==> src/rtl/adder_arbiter.sv <==
// Round-robin arbiter sharing one registered n-bit adder among m requesters (IDLE -> EXEC -> DONE).
// Define ADDER_ARBITER_SUB_EN to add a per-requester sub input that selects X - Y.
module adder_arbiter #(
  parameter int n = 32,
  parameter int m = 4
) (
  input  logic           Clock,
  input  logic           Reset,
  input  logic [m-1:0]   req,
  input  logic [m*n-1:0] Xall,
  input  logic [m*n-1:0] Yall,
  input  logic [m-1:0]   carryin,
`ifdef ADDER_ARBITER_SUB_EN
  input  logic [m-1:0]   sub,
`endif
  output logic [m-1:0]   grant,
  output logic [m-1:0]   done,
  output logic [n-1:0]   S,
  output logic           carryout,
  output logic           overflow,
  output logic           busy,
  output logic [1:0]     state_dbg
);

  localparam logic [1:0] IDLE = 2'd0;
  localparam logic [1:0] EXEC = 2'd1;
  localparam logic [1:0] DONE = 2'd2;

  localparam int IW = $clog2(m);
  localparam int CW = IW + 1;

  logic [1:0]    state_q, state_d;
  logic [m-1:0]  grant_q, grant_d;
  logic [IW-1:0] gidx_q, gidx_d;
  logic [IW-1:0] last_q, last_d;
  logic [n-1:0]  x_q, x_d, y_q, y_d;
  logic          cin_q, cin_d;
  logic [n-1:0]  s_q, s_d;
  logic          cout_q, cout_d;
  logic          ovf_q, ovf_d;
`ifdef ADDER_ARBITER_SUB_EN
  logic          sub_q, sub_d;
`endif

  logic          win_found;
  logic [IW-1:0] win_idx;
  logic [m-1:0]  win_oh;
  logic [CW-1:0] cand;
  logic [n-1:0]  x_sel, y_sel;
  logic          cin_sel;
  logic [n-1:0]  y_eff;
  logic          cin_eff;
  logic [n:0]    sum_full;
  logic          ovf_calc;

  // Search starts one past the last served index and wraps, so every active requester gets a turn within m ops.
  always_comb begin
    win_found = 1'b0;
    win_idx   = '0;
    win_oh    = '0;
    cand      = '0;
    for (int i = 1; i <= m; i++) begin
      cand = {1'b0, last_q} + CW'(i);
      if (cand >= CW'(m)) cand = cand - CW'(m);
      if (!win_found && req[cand[IW-1:0]]) begin
        win_found = 1'b1;
        win_idx   = cand[IW-1:0];
      end
    end
    if (win_found) win_oh[win_idx] = 1'b1;
  end

  always_comb begin
    x_sel   = '0;
    y_sel   = '0;
    cin_sel = 1'b0;
    for (int i = 0; i < m; i++) begin
      if (win_oh[i]) begin
        x_sel   = Xall[i*n +: n];
        y_sel   = Yall[i*n +: n];
        cin_sel = carryin[i];
      end
    end
  end

  // Subtraction reuses the adder as X + ~Y + 1; overflow is judged on the effective operand.
`ifdef ADDER_ARBITER_SUB_EN
  assign y_eff   = sub_q ? ~y_q : y_q;
  assign cin_eff = sub_q ? 1'b1 : cin_q;
`else
  assign y_eff   = y_q;
  assign cin_eff = cin_q;
`endif

  assign sum_full = {1'b0, x_q} + {1'b0, y_eff} + {{n{1'b0}}, cin_eff};
  assign ovf_calc = (x_q[n-1] & y_eff[n-1] & ~sum_full[n-1]) |
                    (~x_q[n-1] & ~y_eff[n-1] & sum_full[n-1]);

  always_comb begin
    state_d = state_q;
    grant_d = grant_q;
    gidx_d  = gidx_q;
    last_d  = last_q;
    x_d     = x_q;
    y_d     = y_q;
    cin_d   = cin_q;
    s_d     = s_q;
    cout_d  = cout_q;
    ovf_d   = ovf_q;
`ifdef ADDER_ARBITER_SUB_EN
    sub_d   = sub_q;
`endif
    case (state_q)
      IDLE: begin
        grant_d = '0;
        if (win_found) begin
          grant_d = win_oh;
          gidx_d  = win_idx;
          x_d     = x_sel;
          y_d     = y_sel;
          cin_d   = cin_sel;
`ifdef ADDER_ARBITER_SUB_EN
          sub_d   = sub[win_idx];
`endif
          state_d = EXEC;
        end
      end
      EXEC: begin
        s_d     = sum_full[n-1:0];
        cout_d  = sum_full[n];
        ovf_d   = ovf_calc;
        state_d = DONE;
      end
      DONE: begin
        last_d  = gidx_q;
        grant_d = '0;
        state_d = IDLE;
      end
      default: begin
        grant_d = '0;
        state_d = IDLE;
      end
    endcase
  end

  always_ff @(posedge Clock or posedge Reset) begin
    if (Reset) begin
      state_q <= IDLE;
      grant_q <= '0;
      gidx_q  <= '0;
      last_q  <= IW'(m - 1);
      x_q     <= '0;
      y_q     <= '0;
      cin_q   <= 1'b0;
      s_q     <= '0;
      cout_q  <= 1'b0;
      ovf_q   <= 1'b0;
`ifdef ADDER_ARBITER_SUB_EN
      sub_q   <= 1'b0;
`endif
    end else begin
      state_q <= state_d;
      grant_q <= grant_d;
      gidx_q  <= gidx_d;
      last_q  <= last_d;
      x_q     <= x_d;
      y_q     <= y_d;
      cin_q   <= cin_d;
      s_q     <= s_d;
      cout_q  <= cout_d;
      ovf_q   <= ovf_d;
`ifdef ADDER_ARBITER_SUB_EN
      sub_q   <= sub_d;
`endif
    end
  end

  // Handshake: done is a one-cycle level during DONE; the owner drops req on the edge that samples it.
  assign grant     = grant_q;
  assign done      = (state_q == DONE) ? grant_q : '0;
  assign S         = s_q;
  assign carryout  = cout_q;
  assign overflow  = ovf_q;
  assign busy      = (state_q != IDLE);
  assign state_dbg = state_q;

endmodule

==> config.mk <==
export PLATFORM = ihp-sg13g2
export DESIGN_NAME = adder_arbiter
export DESIGN_NICKNAME = d
export VERILOG_FILES = /design/src/rtl/adder_arbiter.sv
export SDC_FILE = /design/constraint.sdc
export NUM_CORES = 1
export LEC_CHECK = 0
export BUFFER_PORTS_ARGS = -buffer_cell sg13g2_buf_4
export CORE_UTILIZATION = 46
export CTS_CLUSTER_DIAMETER = 120
export DETAILED_ROUTE_END_ITERATION = 7
export PLACE_DENSITY = 0.73
export RECOVER_POWER = 100
export SKIP_LAST_GASP = 1
export SLEW_MARGIN = 0
export SYNTH_ARGS = -nofsm -noshare
export SYNTH_HDL_FRONTEND = slang
export SYNTH_SLANG_ARGS = --single-unit
==> constraint.sdc <==
create_clock -name Clock -period 5.69 [get_ports Clock]
set_clock_uncertainty 0.2 [all_clocks]
set_input_delay 1.138 -clock Clock [delete_from_list [all_inputs] [get_ports Clock]]
set_output_delay 1.138 -clock Clock [all_outputs]
set_load 0.01 [all_outputs]
# After elaboration in Yosys (flattened, before gate mapping)
# Cells that the tools add are included.
[word_totals]
ramBits = 0
mem_count = 0
word_cells = 91
in_bits = 266
ff_bits = 109
latch_bits = 0
romBits = 0
[classes]
eq_ne = 3
addsub = 10
div_mod_pow = 0
bitwise_logic = 8
n_mux = 40
mul = 0
reduce_logical = 10
magnitude_cmp = 10
shift = 0
[ops]
columns = ["op", "count"]
rows = [
  ["32-bit two-way mux", 8],
  ["32-bit by 32-bit adder with 33-bit output", 1],
  ["33-bit by 1-bit adder with 33-bit output", 1],
  ["2-bit two-way mux", 9],
  ["2-bit by 3-bit < comparator with 1-bit output, second input constant", 5],
  ["1-bit two-way mux", 13],
  ["3-bit >= comparator, second input constant", 4],
  ["4-bit two-way mux", 3],
  ["1-bit binary-select mux with 2-bit select", 4],
  ["4-bit case mux with 2 select lines", 1],
  ["2-bit by 1-bit subtractor with 2-bit output, second input constant", 4],
  ["2-bit by 2-bit adder with 3-bit output, second input constant", 2],
  ["1-bit AND", 4],
  ["1-bit logical AND", 4],
  ["2-bit case mux with 2 select lines", 1],
  ["2-bit by 1-bit adder with 3-bit output, second input constant", 1],
  ["2-bit by 3-bit adder with 3-bit output, second input constant", 1],
  ["1-bit zero test", 3],
  ["1-bit NOT", 3],
  ["1-bit demux with 2-bit select", 1],
  ["2-bit by 1-bit equality test with 1-bit output, second input constant", 1],
  ["2-bit equality test, second input constant", 1],
  ["2-bit by 1-bit >= comparator with 1-bit output, second input constant", 1],
  ["2-bit zero test", 1],
  ["4 further kinds", 4],
]

# Longest topological paths before layout
# Gate-level depths: netlist of run 1.
[depth]
ltp_word = 24
ltp_mapped = 15

# Worst setup path before layout of run 1
# OpenSTA, ideal clock, no wires.
[synth_timing]
path_type = "input to register"
start = "input port req[3]"
end = "register x_q[29]"
path_stages = 12
slack_ps = 3158
path_buffers = 3
setup_time_ps = 116
t_arrival_ps = 2216
path_cell_list = "nor2b_1 -> a21o_1 -> a22oi_1 -> o21ai_1 -> nor2b_1 -> buf_1 -> buf_1 -> buf_1 -> a22oi_1 -> a21oi_1 -> a21oi_1 -> inv_1"
[synth_via]
elab_chain_len = 21
word_cells_on_any_way = 33
classes_between = "2 x order compare; 23 x mux; 8 x reduce/logical"
[synth_lines]
columns = ["element", "line_no", "rtl"]
rows = [
  ["start, declared", "9", "input logic [m-1:0] req,"],
  ["1-bit binary-select mux with 2-bit select", "65", "if (!win_found && req[cand[IW-1:0]]) begin"],
  ["1-bit two-way mux (not written as such)", "65", ""],
  ["1-bit two-way mux", "65", ""],
  ["1-bit zero test", "65", ""],
  ["1-bit logical AND", "65", ""],
  ["1-bit two-way mux", "65", ""],
  ["1-bit zero test", "65", ""],
  ["1-bit logical AND", "65", ""],
  ["(+2 left out)", "--", ""],
  ["1-bit logical AND", "65", ""],
  ["2-bit two-way mux", "65", ""],
  ["2-bit by 3-bit < comparator with 1-bit output (not written as such) / 2-bit by 1-bit >= comparator with 1-bit output (equally long branches)", "70", "if (win_found) win_oh[win_idx] = 1'b1;"],
  ["1-bit logical AND (not written as such)", "70", ""],
  ["1-bit two-way mux (not written as such)", "70", ""],
  ["1-bit demux with 2-bit select", "70", ""],
  ["4-bit two-way mux", "70", ""],
  ["32-bit two-way mux (4 in a row)", "78", "if (win_oh[i]) begin"],
  ["end signal, assigned", "152", "x_q <= '0;"],
  ["end signal, assigned", "166", "x_q <= x_d;"],
  ["end, declared", "36", "logic [n-1:0] x_q, x_d, y_q, y_d;"],
]
# Several ways; a longest one is shown, not always the timed one. The select of a mux whose other input is x is not followed.
# A chain may end at the register's enable or synchronous reset.

# Worst setup path after layout of run 1
[layout_timing]
start = "input port req[3]"
end = "register y_q[17], in the netlist y_eff[17]"
[layout_via]
elab_chain_len = 21
word_cells_on_any_way = 33
classes_between = "2 x order compare; 23 x mux; 8 x reduce/logical"
[layout_lines]
columns = ["element", "line_no", "rtl"]
rows = [
  ["1-bit binary-select mux with 2-bit select", "65", ""],
  ["1-bit two-way mux (not written as such)", "65", ""],
  ["1-bit two-way mux", "65", ""],
  ["1-bit zero test", "65", ""],
  ["1-bit logical AND", "65", ""],
  ["1-bit two-way mux", "65", ""],
  ["1-bit zero test", "65", ""],
  ["1-bit logical AND", "65", ""],
  ["(+2 left out)", "--", ""],
  ["1-bit logical AND", "65", ""],
  ["2-bit two-way mux", "65", ""],
  ["2-bit by 3-bit < comparator with 1-bit output (not written as such) / 2-bit by 1-bit >= comparator with 1-bit output (equally long branches)", "70", ""],
  ["1-bit logical AND (not written as such)", "70", ""],
  ["1-bit two-way mux (not written as such)", "70", ""],
  ["1-bit demux with 2-bit select", "70", ""],
  ["4-bit two-way mux", "70", ""],
  ["32-bit two-way mux (4 in a row)", "78", ""],
  ["end signal, assigned", "167", "y_q <= y_d;"],
  ["end, declared", "36", ""],
]
# Several ways; a longest one is shown, not always the timed one. The select of a mux whose other input is x is not followed.

==> reports/results.tsv, run 1 <==
metric	value	unit
status	complete, but fails checks	
failing checks	max-fanout violations	
Reg2Reg Launch Point	x_q[3]$_DFFE_PP0P_	
startpoint types	primary input	
final worst path period share	0.5293	
vias	7271	
Post-CTS Setup Inserts	0	
placer's final routability congestion estimate	0.5955	
Max Fclk	332.1	MHz
GRT Resource Usage Total	0.1110	
crit-path max FO	8	
final hold vios	0	
Comb power frac	0.405	
hold path cells	1	
clock buffer depth	2	
setup tns final	0	ps
Slew @ Worst Pin	388.4	ps
Final nets	1482	
CP dominant cell by count	buf_1	
Ant. Diodes	0	
Seq/Total Area, Yosys	0.4288	
routed length per instance	27.73	um
critical path class	primary input to flip-flop	
hold_ws	77.41	ps
CP Cell Sequence	buf_1 -> nor2b_1 -> a21oi_1 -> o21ai_1 -> o21ai_1 -> nor2_1 -> buf_1 -> buf_1 -> buf_1 -> a22oi_1 -> a21oi_1 -> a21oi_1 -> inv_1	
P_leak	0.6940	uW
Post-synth top flop	dfrbpq_1	
PwrDens	233.3	nW/um2
RSZ-0062 raised after global routing	false	
worst r2r path cells	13	
Resize count post-CTS	0	
Detailed Routing Iterations Pass 1	5	
cell row count	43	
slowest stage cell, crit path	nor2_1	
CTS tree	done	
worst min path class	flip-flop to flip-flop	
r2r setup slk	2920	ps
YS warnings	1	
Routed WL	33.74	mm
critical path required time	5670	ps
max cap viols	0	
sw frac	0.3359	
mapped cell area	12460	um2
root buf cell	buf_8	
CP arrival	2990	ps
Final Total Pwr	4091	uW
first-pass GRT wire length	51.11	mm
Crit Reg-Reg Endpoint	S[31]$_DFFE_PP0P_	
Placeable Area	26680	um2
drt via density	5.975	
synthesis-to-finish area growth	40.72	%
CTS buffer count	17	
clock sinks	109	
worst hold start	gidx_q[0]$_DFFE_PP0P_	
Port Buffer Count	310	
Final setup viols	0	
Die Wd	199.6	um
post-route ant nets	0	
H-tree Lvls	4	
Flop pwr share	0.439	
Pint	2716	uW
pin count of the biggest net entering global routing	17	
library cells used by synthesis	32	
Worst Hold End	last_q[0]$_DFFE_PP1P_	
fin. max-slew vios	0	
DP HPWL	29.08	mm
Worst Setup End Kind	flip-flop	
Post-Synthesis Net Count	1140	
n_taps	0	
total congestion overflow	0	
max_slew headroom	0.8451	
Synth Instances	874	
I/O pin total	311	
max incr delay on CP	330	ps
NetSw	1374	uW
Die Height	199.6	um
max-fanout violation count	1	
worst skew pair latency	300	ps
Initial Util	0.4670	
DR iter-0 viols	310	
antenna violations before repair	0	
Clock Power Share	0.156	
synthesized area per cell	14.26	um2
DRC errors left	0	
CTS clk-pin slew, worst paths	30	ps
number of global-route vias before repair	7424	
post-route minimum period	3011	ps
share of cells above drive strength 1	0.2317	
FF+latch count, synth	109	
Die Area	39830	um2
VDD IR-drop max	5.209	mV
CTS hold repair buffers	0	
fin util	0.6571	
Filler cells	1427	
==> metrics by stage <==
step	setup slack [ps]	cell area, um2	cells
after global routing	2509	17530	1217
after floorplan	2272	12460	874
after global placement	2572	16990	1197
after CTS	2783	17760	1217
final	2679	17530	1217
after detailed placement	2479	16990	1197
==> cells in the final DEF (no fill, tap or decap), types with 3 or more instances in the layout <==
master,netlist,routed
a21o_1,10,10
nor2b_1,8,8
nand2b_1,8,8
nor2_1,36,37
a22oi_1,141,141
buf_1,69,116
dfrbpq_1,109,109
nand3_1,6,6
dlygate4sd2_1,0,21
xor2_1,17,17
nor3_1,7,8
inv_1,81,84
and2_1,17,17
or4_1,3,3
buf_4,1,262
nand2_1,65,67
xnor2_1,45,45
o21ai_1,67,67
a21oi_1,150,152
a221oi_1,6,6
or2_1,7,7
buf_16,0,16
==> layer usage <==
metal   vias up  track usage  wire length, um
Metal4        2    0.0001113              712
Metal3      118       0.1817            15360
Metal5        -            0               16
Metal2     3308       0.2706            17650
Metal1     3843            -                -
==> worst max path at each step <==
stage / slack [ps] / from / to / cells after the start
after global placement: 2570 / req[3] / y_eff[16]$_DFFE_PP0P_ / 14
final: 2680 / req[3] / y_eff[17]$_DFFE_PP0P_ / 13
after CTS: 2780 / req[3] / y_eff[17]$_DFFE_PP0P_ / 14
after floorplan: 2270 / Reset / S[0]$_DFFE_PP0P_ / 1
after global routing: 2510 / req[3] / x_q[12]$_DFFE_PP0P_ / 13
after detailed placement: 2480 / req[3] / x_q[15]$_DFFE_PP0P_ / 14
==> sequential cells by signal (all words and copies together), names as in the netlist <==
| register | cells |
|---|---|
| grant | 4 |
| cin_eff | 1 |
| overflow | 1 |
| y_eff | 32 |
| S | 32 |
| state_dbg | 2 |
| carryout | 1 |
| x_q | 32 |
| gidx_q | 2 |
| last_q | 2 |
==> worst max-delay path, delay by kind of cell <==
family	cells	cell delay (ps)
buffers and inverters	5	810
AO/OA/AOI/OAI	6	560
AND/OR/NAND/NOR	2	480
==> layout make-up <==
class                           count  area, um2  share of cell area
Clock inverter                      3      16.33           0.0009314
Multi-Input combinational cell    608       6037              0.3443
Timing Repair Buffer              399       4950              0.2823
Sequential cell                   109       5340              0.3046
Clock buffer                       17      749.3             0.04274
Inverter                           81      440.9             0.02515
==> cell families (layout without fill, tap and decap cells) <==
logic type	count (synthesis)	count (layout)	share of synthesized area
AND/OR/NAND/NOR	169	169	0.1125
flip-flops	109	109	0.4288
XOR/XNOR	62	62	0.07226
AO/OA/AOI/OAI	376	376	0.3004
buffers and inverters	157	500	0.08464
multiplexers	1	1	0.001457
==> synth_stat cells, types with 2 or more instances <==
cell type	instances	area (um2)
a21o_1	10	127.0
a21oi_1	150	1361
a21oi_2	2	29.03
a221oi_1	6	87.09
a22oi_1	141	1530
and2_1	17	154.2
and3_1	2	25.40
buf_1	69	500.8
buf_2	3	27.22
buf_8	3	70.76
dfrbpq_1	109	5340
inv_1	81	440.9
nand2_1	65	471.7
nand2_2	3	32.66
nand2b_1	8	72.58
nand3_1	6	54.43
nand4_1	2	21.77
nor2_1	36	261.3
nor2b_1	8	72.58
nor3_1	7	63.50
o21ai_1	67	607.8
or2_1	7	63.50
or4_1	3	43.55
xnor2_1	45	653.2
xor2_1	17	246.8
==> power by group through the flow <==
stage | Clock [uW] | Sequential, uW | Combinational [uW]
after CTS | 646 | 1810 | 1730
final | 637 | 1800 | 1660
after global placement | 0 | 1810 | 1690
after floorplan | 0 | 1730 | 1200
after global routing | 672 | 1840 | 1870
after detailed placement | 0 | 1820 | 1720
Power figures use the tool's default switching activity.
==> run 2: changes to the inputs <==
- ABC_AREA: unset -> 1
- PLACE_DENSITY: 0.73 -> 0.75
- clock period: 5.69 -> 2.7 ns (I/O delays scaled with it)
==> run 2 against run 1 <==
The flow still finishes with violations (max-fanout violations). Sequential share of layout area decreased by 1.8 points. Via count increased by 4.0%. Clock-buffer cell count unchanged. Critical path type is now flip-flop to flip-flop.
==> reports/results.tsv, run 2 <==
metric	value	unit	change
Port Buffer Count	310		unchanged
max incr delay on CP	190	ps	was 330 ps
critical path required time	2680	ps	was 5670 ps
Post-synth top flop	dfrbpq_1		unchanged
I/O pin total	311		unchanged
Initial Util	0.4672		was 0.4670
max-fanout violation count	1		unchanged
DRC errors left	0		unchanged
routed length per instance	25.67	um	was 27.73 um
pin count of the biggest net entering global routing	17		unchanged
post-route minimum period	2516	ps	
worst min path class	flip-flop to flip-flop		unchanged
vias	7562		was 7271
total congestion overflow	0		unchanged
share of cells above drive strength 1	0.2440		was 0.2317
Seq/Total Area, Yosys	0.4103		was 0.4288
wl on Metal2	18.04	mm	was 17.65 mm
final instance area	18640	um2	was 17530 um2
critical path class	flip-flop to flip-flop		was primary input to flip-flop
max_slew headroom	0.8728		was 0.8451
Die Wd	203.2	um	was 199.6 um
clock buffer depth	2		unchanged
Placeable Area	27860	um2	was 26680 um2
first-pass GRT wire length	53.50	mm	was 51.11 mm
Setup WS pre-CTS	113.8	ps	was 2479 ps
DR WL Metal4	783	um	was 712 um
Die Height	203.2	um	was 199.6 um
Slew @ Worst Pin	318.9	ps	was 388.4 ps
most frequent cell after synthesis	inv_1		was a21oi_1
DR iter-0 viols	331		was 310
commonest non-fill, non-tap cell in the layout	buf_4		unchanged
max cap viols	0		unchanged
Max Fclk	397.5	MHz	
failing checks	max-fanout violations		unchanged
placer's final routability congestion estimate	0.6142		was 0.5955
drt via density	5.524		was 5.975
synthesis-to-finish area growth	43.15	%	was 40.72%
library cells used by synthesis	22		was 32
final hold vios	0		unchanged
fin. max-slew vios	0		unchanged
Ant. Diodes	0		unchanged
Routed WL	35.14	mm	was 33.74 mm
number of global-route vias before repair	7869		was 7424
final worst path period share	0.9317		
mapped cell area	13020	um2	was 12460 um2
slowest stage cell, crit path	dfrbpq_2		was nor2_1
Filler cells	1478		was 1427
Die Area	41300	um2	was 39830 um2
cell row count	44		was 43
CP dominant cell by count	nand2_2		was buf_1
root buf cell	buf_8		unchanged
DP HPWL	30.27	mm	was 29.08 mm
YS warnings	1		unchanged
startpoint types	flip-flop		was primary input
FF+latch count, synth	109		unchanged
synthesized area per cell	13.35	um2	was 14.26 um2
Post-DP Area	17940	um2	was 16990 um2
share of the synthesized area in the top cell type	0.4103		was 0.4288
post-route ant nets	0		unchanged
CTS buffer count	17		unchanged
antenna violations before repair	0		unchanged
commonest cells after routing, fill and taps aside	271 x buf_4, 134 x inv_1, 126 x buf_1, 106 x dfrbpq_1, 91 x nand2_1		was 262 x buf_4, 152 x a21oi_1, 141 x a22oi_1, 116 x buf_1, 109 x dfrbpq_1
WL Metal3	16.31	mm	was 15.36 mm
GRT Resource Usage Total	0.1135		was 0.1110
Area contributors post-synth	dfrbpq_1 41%, a221oi_1 7.5%, a22oi_1 5.6%, inv_1 5.5%, nand2_1 5.2%		was dfrbpq_1 43%, a22oi_1 12%, a21oi_1 11%, xnor2_1 5.2%, o21ai_1 4.9%
CP arrival	2500	ps	was 2990 ps
Final nets	1634		was 1482
Post-Synthesis Net Count	1241		was 1140
Worst Setup End Kind	flip-flop		unchanged
CTS hold repair buffers	0		unchanged
Final WS setup	184.5	ps	was 2679 ps
Synth Instances	975		was 874
status	complete, but fails checks		unchanged
H-tree Lvls	4		unchanged
worst skew pair latency	300	ps	about the same
# placed instances	1335		was 1197
n_taps	0		unchanged
Final setup viols	0		unchanged
RSZ-0062 raised after global routing	true		was false
crit-path max FO	4		was 8
clock sinks	109		unchanged
post-synth top area cell	dfrbpq_1		unchanged
fin cells	1369		was 1217
synth cell count leaders	131 x inv_1, 109 x dfrbpq_1, 94 x nand2_1		was 150 x a21oi_1, 141 x a22oi_1, 109 x dfrbpq_1
CTS tree	done		unchanged
CTS clk-pin slew, worst paths	30	ps	about the same
Detailed Routing Iterations Pass 1	5		unchanged
## run 2: worst max-delay path, delay by kind of cell (launching register included)
family | cells | cell delay, ps
simple gates | 28 | 1650
compound gates | 3 | 360
flops | 1 | 190
## run 2: per-stage QoR
stage	hold slack [ps]	util	TNS, ps
final	84.23	0.6689	0
after global routing	109.3	0.6689	-146.3
after CTS	86.87	0.6712	0
after detailed placement	77.82	0.6437	0
after global placement	69.57	0.6437	0
after floorplan	58.35	-	0
## run 2: final timing paths
| kind | depth (start not counted) | to | slack [ps] | start |
|---|---|---|---|---|
| worst max-delay path | 31 | S[30]$_DFFE_PP0P_ | 180 | y_eff[0]$_DFFE_PP0P_ |
| worst min-delay path | 1 | last_q[0]$_DFFE_PP1P_ | 80 | gidx_q[0]$_DFFE_PP0P_ |
| worst max register to register | 31 | S[30]$_DFFE_PP0P_ | 180 | y_eff[0]$_DFFE_PP0P_ |
| worst min register to register | 1 | last_q[0]$_DFFE_PP1P_ | 80 | gidx_q[0]$_DFFE_PP0P_ |
| max in group asynchronous | 4 | x_q[18]$_DFFE_PP0P_ | 1200 | Reset |
| min in group asynchronous | 2 | x_q[15]$_DFFE_PP0P_ | 510 | Reset |
## run 2: cell families after synthesis
kind of cell	synth area share
AO/OA/AOI/OAI	0.1817
XOR/XNOR	0.03680
buffers and inverters	0.08434
flip-flops	0.4103
AND/OR/NAND/NOR	0.2869
## run 2: timing repair
item                                    4_1_cts  5_1_grt
setup buffers                                 0       14
endpoints found under the setup margin        0        9
gates resized for setup                       0        6
## run 2: per-layer routing
metal   GRT usage  part of all wire  vias up
Metal2     0.2695              0.51     3360
Metal3     0.1916              0.46      104
Metal5          0                 0        -
Metal1          -                 -     4098
Metal4  0.0008632             0.022        0
## run 2: layout make-up
cell class	count	area, um2	area share
Multi-Input combinational cell	683	6592	0.3537
Sequential cell	109	5345	0.2868
Timing Repair Buffer	425	5213	0.2797
Clock buffer	17	749.3	0.04021
Inverter	132	720.3	0.03865
Clock inverter	3	16.33	0.0008763
Power of run 2 is left out: the tool's default activity adds up to more than one toggle a clock period on the data nets, which glitch-free logic cannot reach.
==> run 3: changes to the inputs <==
- ABC_AREA: 1 -> unset
- CTS_CLUSTER_SIZE: unset -> 6
- PLACE_DENSITY: 0.75 -> 0.76
==> run 3 against run 2 <==
The run still ends with max-fanout violations unresolved. Critical path type unchanged. Register-to-register slack improved by 130 ps. Routed wire length fell by 2.3%. Flip-flop and latch count did not move. Maximum frequency rose by 5.3%. Cell area fell by 5.0%.
==> reports/results.tsv, run 3 (same netlist as run 1, synthesis figures left out) <==
metric	value	unit	change
I/O pin total	311		unchanged
fin cells	1233		was 1369
Die Wd	199.6	um	was 203.2 um
sw frac	0.3380		
max_slew headroom	0.8862		was 0.8728
Ant. Diodes	0		unchanged
startpoint types	flip-flop		unchanged
slowest stage cell, crit path	dfrbpq_1		was dfrbpq_2
CP dominant cell by count	o21ai_1		was nand2_2
vias	7324		was 7562
post-route ant nets	0		unchanged
number of global-route vias before repair	7485		was 7869
Detailed Routing Iterations Pass 1	5		unchanged
Initial Util	0.4670		was 0.4672
P_leak	0.6889	uW	
root buf cell	buf_8		unchanged
RSZ-0062 raised after global routing	false		was true
clock sinks	109		unchanged
failing checks	max-fanout violations		unchanged
max cap viols	0		unchanged
DP HPWL	29.59	mm	was 30.27 mm
final worst path period share	0.8849		was 0.9317
CP Cell Sequence	a21oi_1 -> nor3_1 -> o21ai_1 -> a22oi_1 -> a221oi_1 -> o21ai_1 -> nand2_1 -> a21oi_2 -> o21ai_1 -> a221oi_1 -> nor2_2 -> or4_1 -> nand3_1		
placer's final routability congestion estimate	0.6029		was 0.6142
Worst Setup End Kind	flip-flop		unchanged
critical path class	flip-flop to flip-flop		unchanged
worst min path class	flip-flop to flip-flop		unchanged
Slew @ Worst Pin	285.3	ps	was 318.9 ps
CTS buffer count	17		unchanged
Placeable Area	26680	um2	was 27860 um2
final hold vios	0		unchanged
Filler cells	1385		was 1478
Die Height	199.6	um	was 203.2 um
DR iter-0 viols	351		was 331
post-route minimum period	2389	ps	was 2516 ps
H-tree Lvls	4		unchanged
CTS hold repair buffers	0		unchanged
r2r setup slk	310	ps	was 180 ps
drt via density	5.940		was 5.524
max incr delay on CP	240	ps	was 190 ps
fin util	0.6635		was 0.6689
NetSw	2948	uW	
critical path required time	2690	ps	was 2680 ps
hold_ws	70.52	ps	was 84.23 ps
Port Buffer Count	310		unchanged
cell row count	43		was 44
total congestion overflow	0		unchanged
Clock Power Share	0.153		
first-pass GRT wire length	51.90	mm	was 53.50 mm
DRC errors left	0		unchanged
CTS tree	done		unchanged
WL Metal3	15.42	mm	was 16.31 mm
share of cells above drive strength 1	0.2368		was 0.2440
Routed WL	34.32	mm	was 35.14 mm
VDD IR-drop max	8.305	mV	
CTS clk-pin slew, worst paths	30	ps	about the same
GRT Resource Usage Total	0.1131		was 0.1135
Final nets	1498		was 1634
CP arrival	2380	ps	was 2500 ps
antenna violations before repair	0		unchanged
worst skew pair latency	300	ps	about the same
PwrDens	492.6	nW/um2	
crit-path max FO	6		was 4
Die Area	39830	um2	was 41300 um2
Pint	5773	uW	
synthesis-to-finish area growth	42.10	%	was 43.15%
status	complete, but fails checks		unchanged
max-fanout violation count	1		unchanged
Final Total Pwr	8721	uW	
Flop pwr share	0.433		
commonest cells after routing, fill and taps aside	264 x buf_4, 151 x a21oi_1, 141 x a22oi_1, 123 x buf_1, 109 x dfrbpq_1		was 271 x buf_4, 134 x inv_1, 126 x buf_1, 106 x dfrbpq_1, 91 x nand2_1
wl on Metal2	18.11	mm	was 18.04 mm
Resize count post-CTS	0		unchanged
setup tns final	0	ps	unchanged
routed length per instance	27.83	um	was 25.67 um
Post-CTS Setup Inserts	0		unchanged
Comb power frac	0.414		
commonest non-fill, non-tap cell in the layout	buf_4		unchanged
pin count of the biggest net entering global routing	17		unchanged
Max Fclk	418.5	MHz	was 397.5 MHz
# placed instances	1213		was 1335
n_taps	0		unchanged
fin. max-slew vios	0		unchanged
clock buffer depth	2		unchanged
DR WL Metal4	778	um	was 783 um
Final setup viols	0		unchanged
==> run 3: cell types whose count changed in the layout (fill, tap and decap cells not counted), moves of 17 or more <==
cell | before | now
inv_1 | 134 | 84
nor2_1 | 90 | 36
nand3_1 | 23 | 6
o21ai_1 | 21 | 67
a22oi_1 | 67 | 141
and2_1 | 66 | 17
nand2b_1 | 71 | 8
a221oi_1 | 67 | 6
nand2_2 | 28 | 1
a21oi_1 | 51 | 151
xnor2_1 | 20 | 45
nor2b_1 | 68 | 8
nand2_1 | 91 | 67
==> run 3: layout make-up <==
class                      count  area (um2)  area share
clock buffer                  17       749.3     0.04232
clock inverter                 3       16.33   0.0009223
inverter                      81       440.9     0.02490
multi-input combinational    608        6046      0.3415
sequential                   109        5340      0.3016
timing repair buffer         415        5113      0.2888
==> run 3: layer usage <==
layer,vias to the layer above,part of all wire,global-route usage
Metal5,-,0.00012,0
Metal4,2,0.023,0
Metal2,3289,0.53,0.2823
Metal1,3880,-,-
Metal3,153,0.45,0.1803
==> run 3: path summary, 6_finish.rpt <==
check                                 startpoint               endpoint  cells past startpoint
max in group asynchronous                  Reset    x_q[13]$_DFFE_PP0P_                      5
hold / removal             gidx_q[0]$_DFFE_PP0P_  last_q[0]$_DFFE_PP1P_                      1
min in group asynchronous                  Reset       S[2]$_DFFE_PP0P_                      2
hold reg to reg            gidx_q[0]$_DFFE_PP0P_  last_q[0]$_DFFE_PP1P_                      1
setup / recovery            y_eff[0]$_DFFE_PP0P_   overflow$_DFFE_PP0P_                     13
setup reg to reg            y_eff[0]$_DFFE_PP0P_   overflow$_DFFE_PP0P_                     13
==> run 3: worst max-delay path, delay by kind of cell (launching register included) <==
family	cells	cell delay, ps
AOI/OAI and AO/OA	8	1240
and+or+nand+nor	5	620
DFF	1	240
==> run 3: power by group through the flow <==
| stage | combinational, uW | clock (uW) | sequential [uW] |
|---|---|---|---|
| 3_3_place_gp | 3710 | 0 | 3790 |
| 6_report | 3610 | 1340 | 3780 |
| 5_1_grt | 4060 | 1410 | 3860 |
| 2_1_floorplan | 2540 | 0 | 3640 |
| 3_5_place_dp | 3780 | 0 | 3810 |
| 4_1_cts | 3790 | 1350 | 3800 |
==> run 3: stage by stage <==
stage | worst slack [ps] | cell area, um2
2_1_floorplan | 654.5 | 12460
6_report | 310.7 | 17700
5_1_grt | 64.61 | 17700
3_3_place_gp | 448.0 | 17180
4_1_cts | 323.6 | 17950
3_5_place_dp | 320.7 | 17180
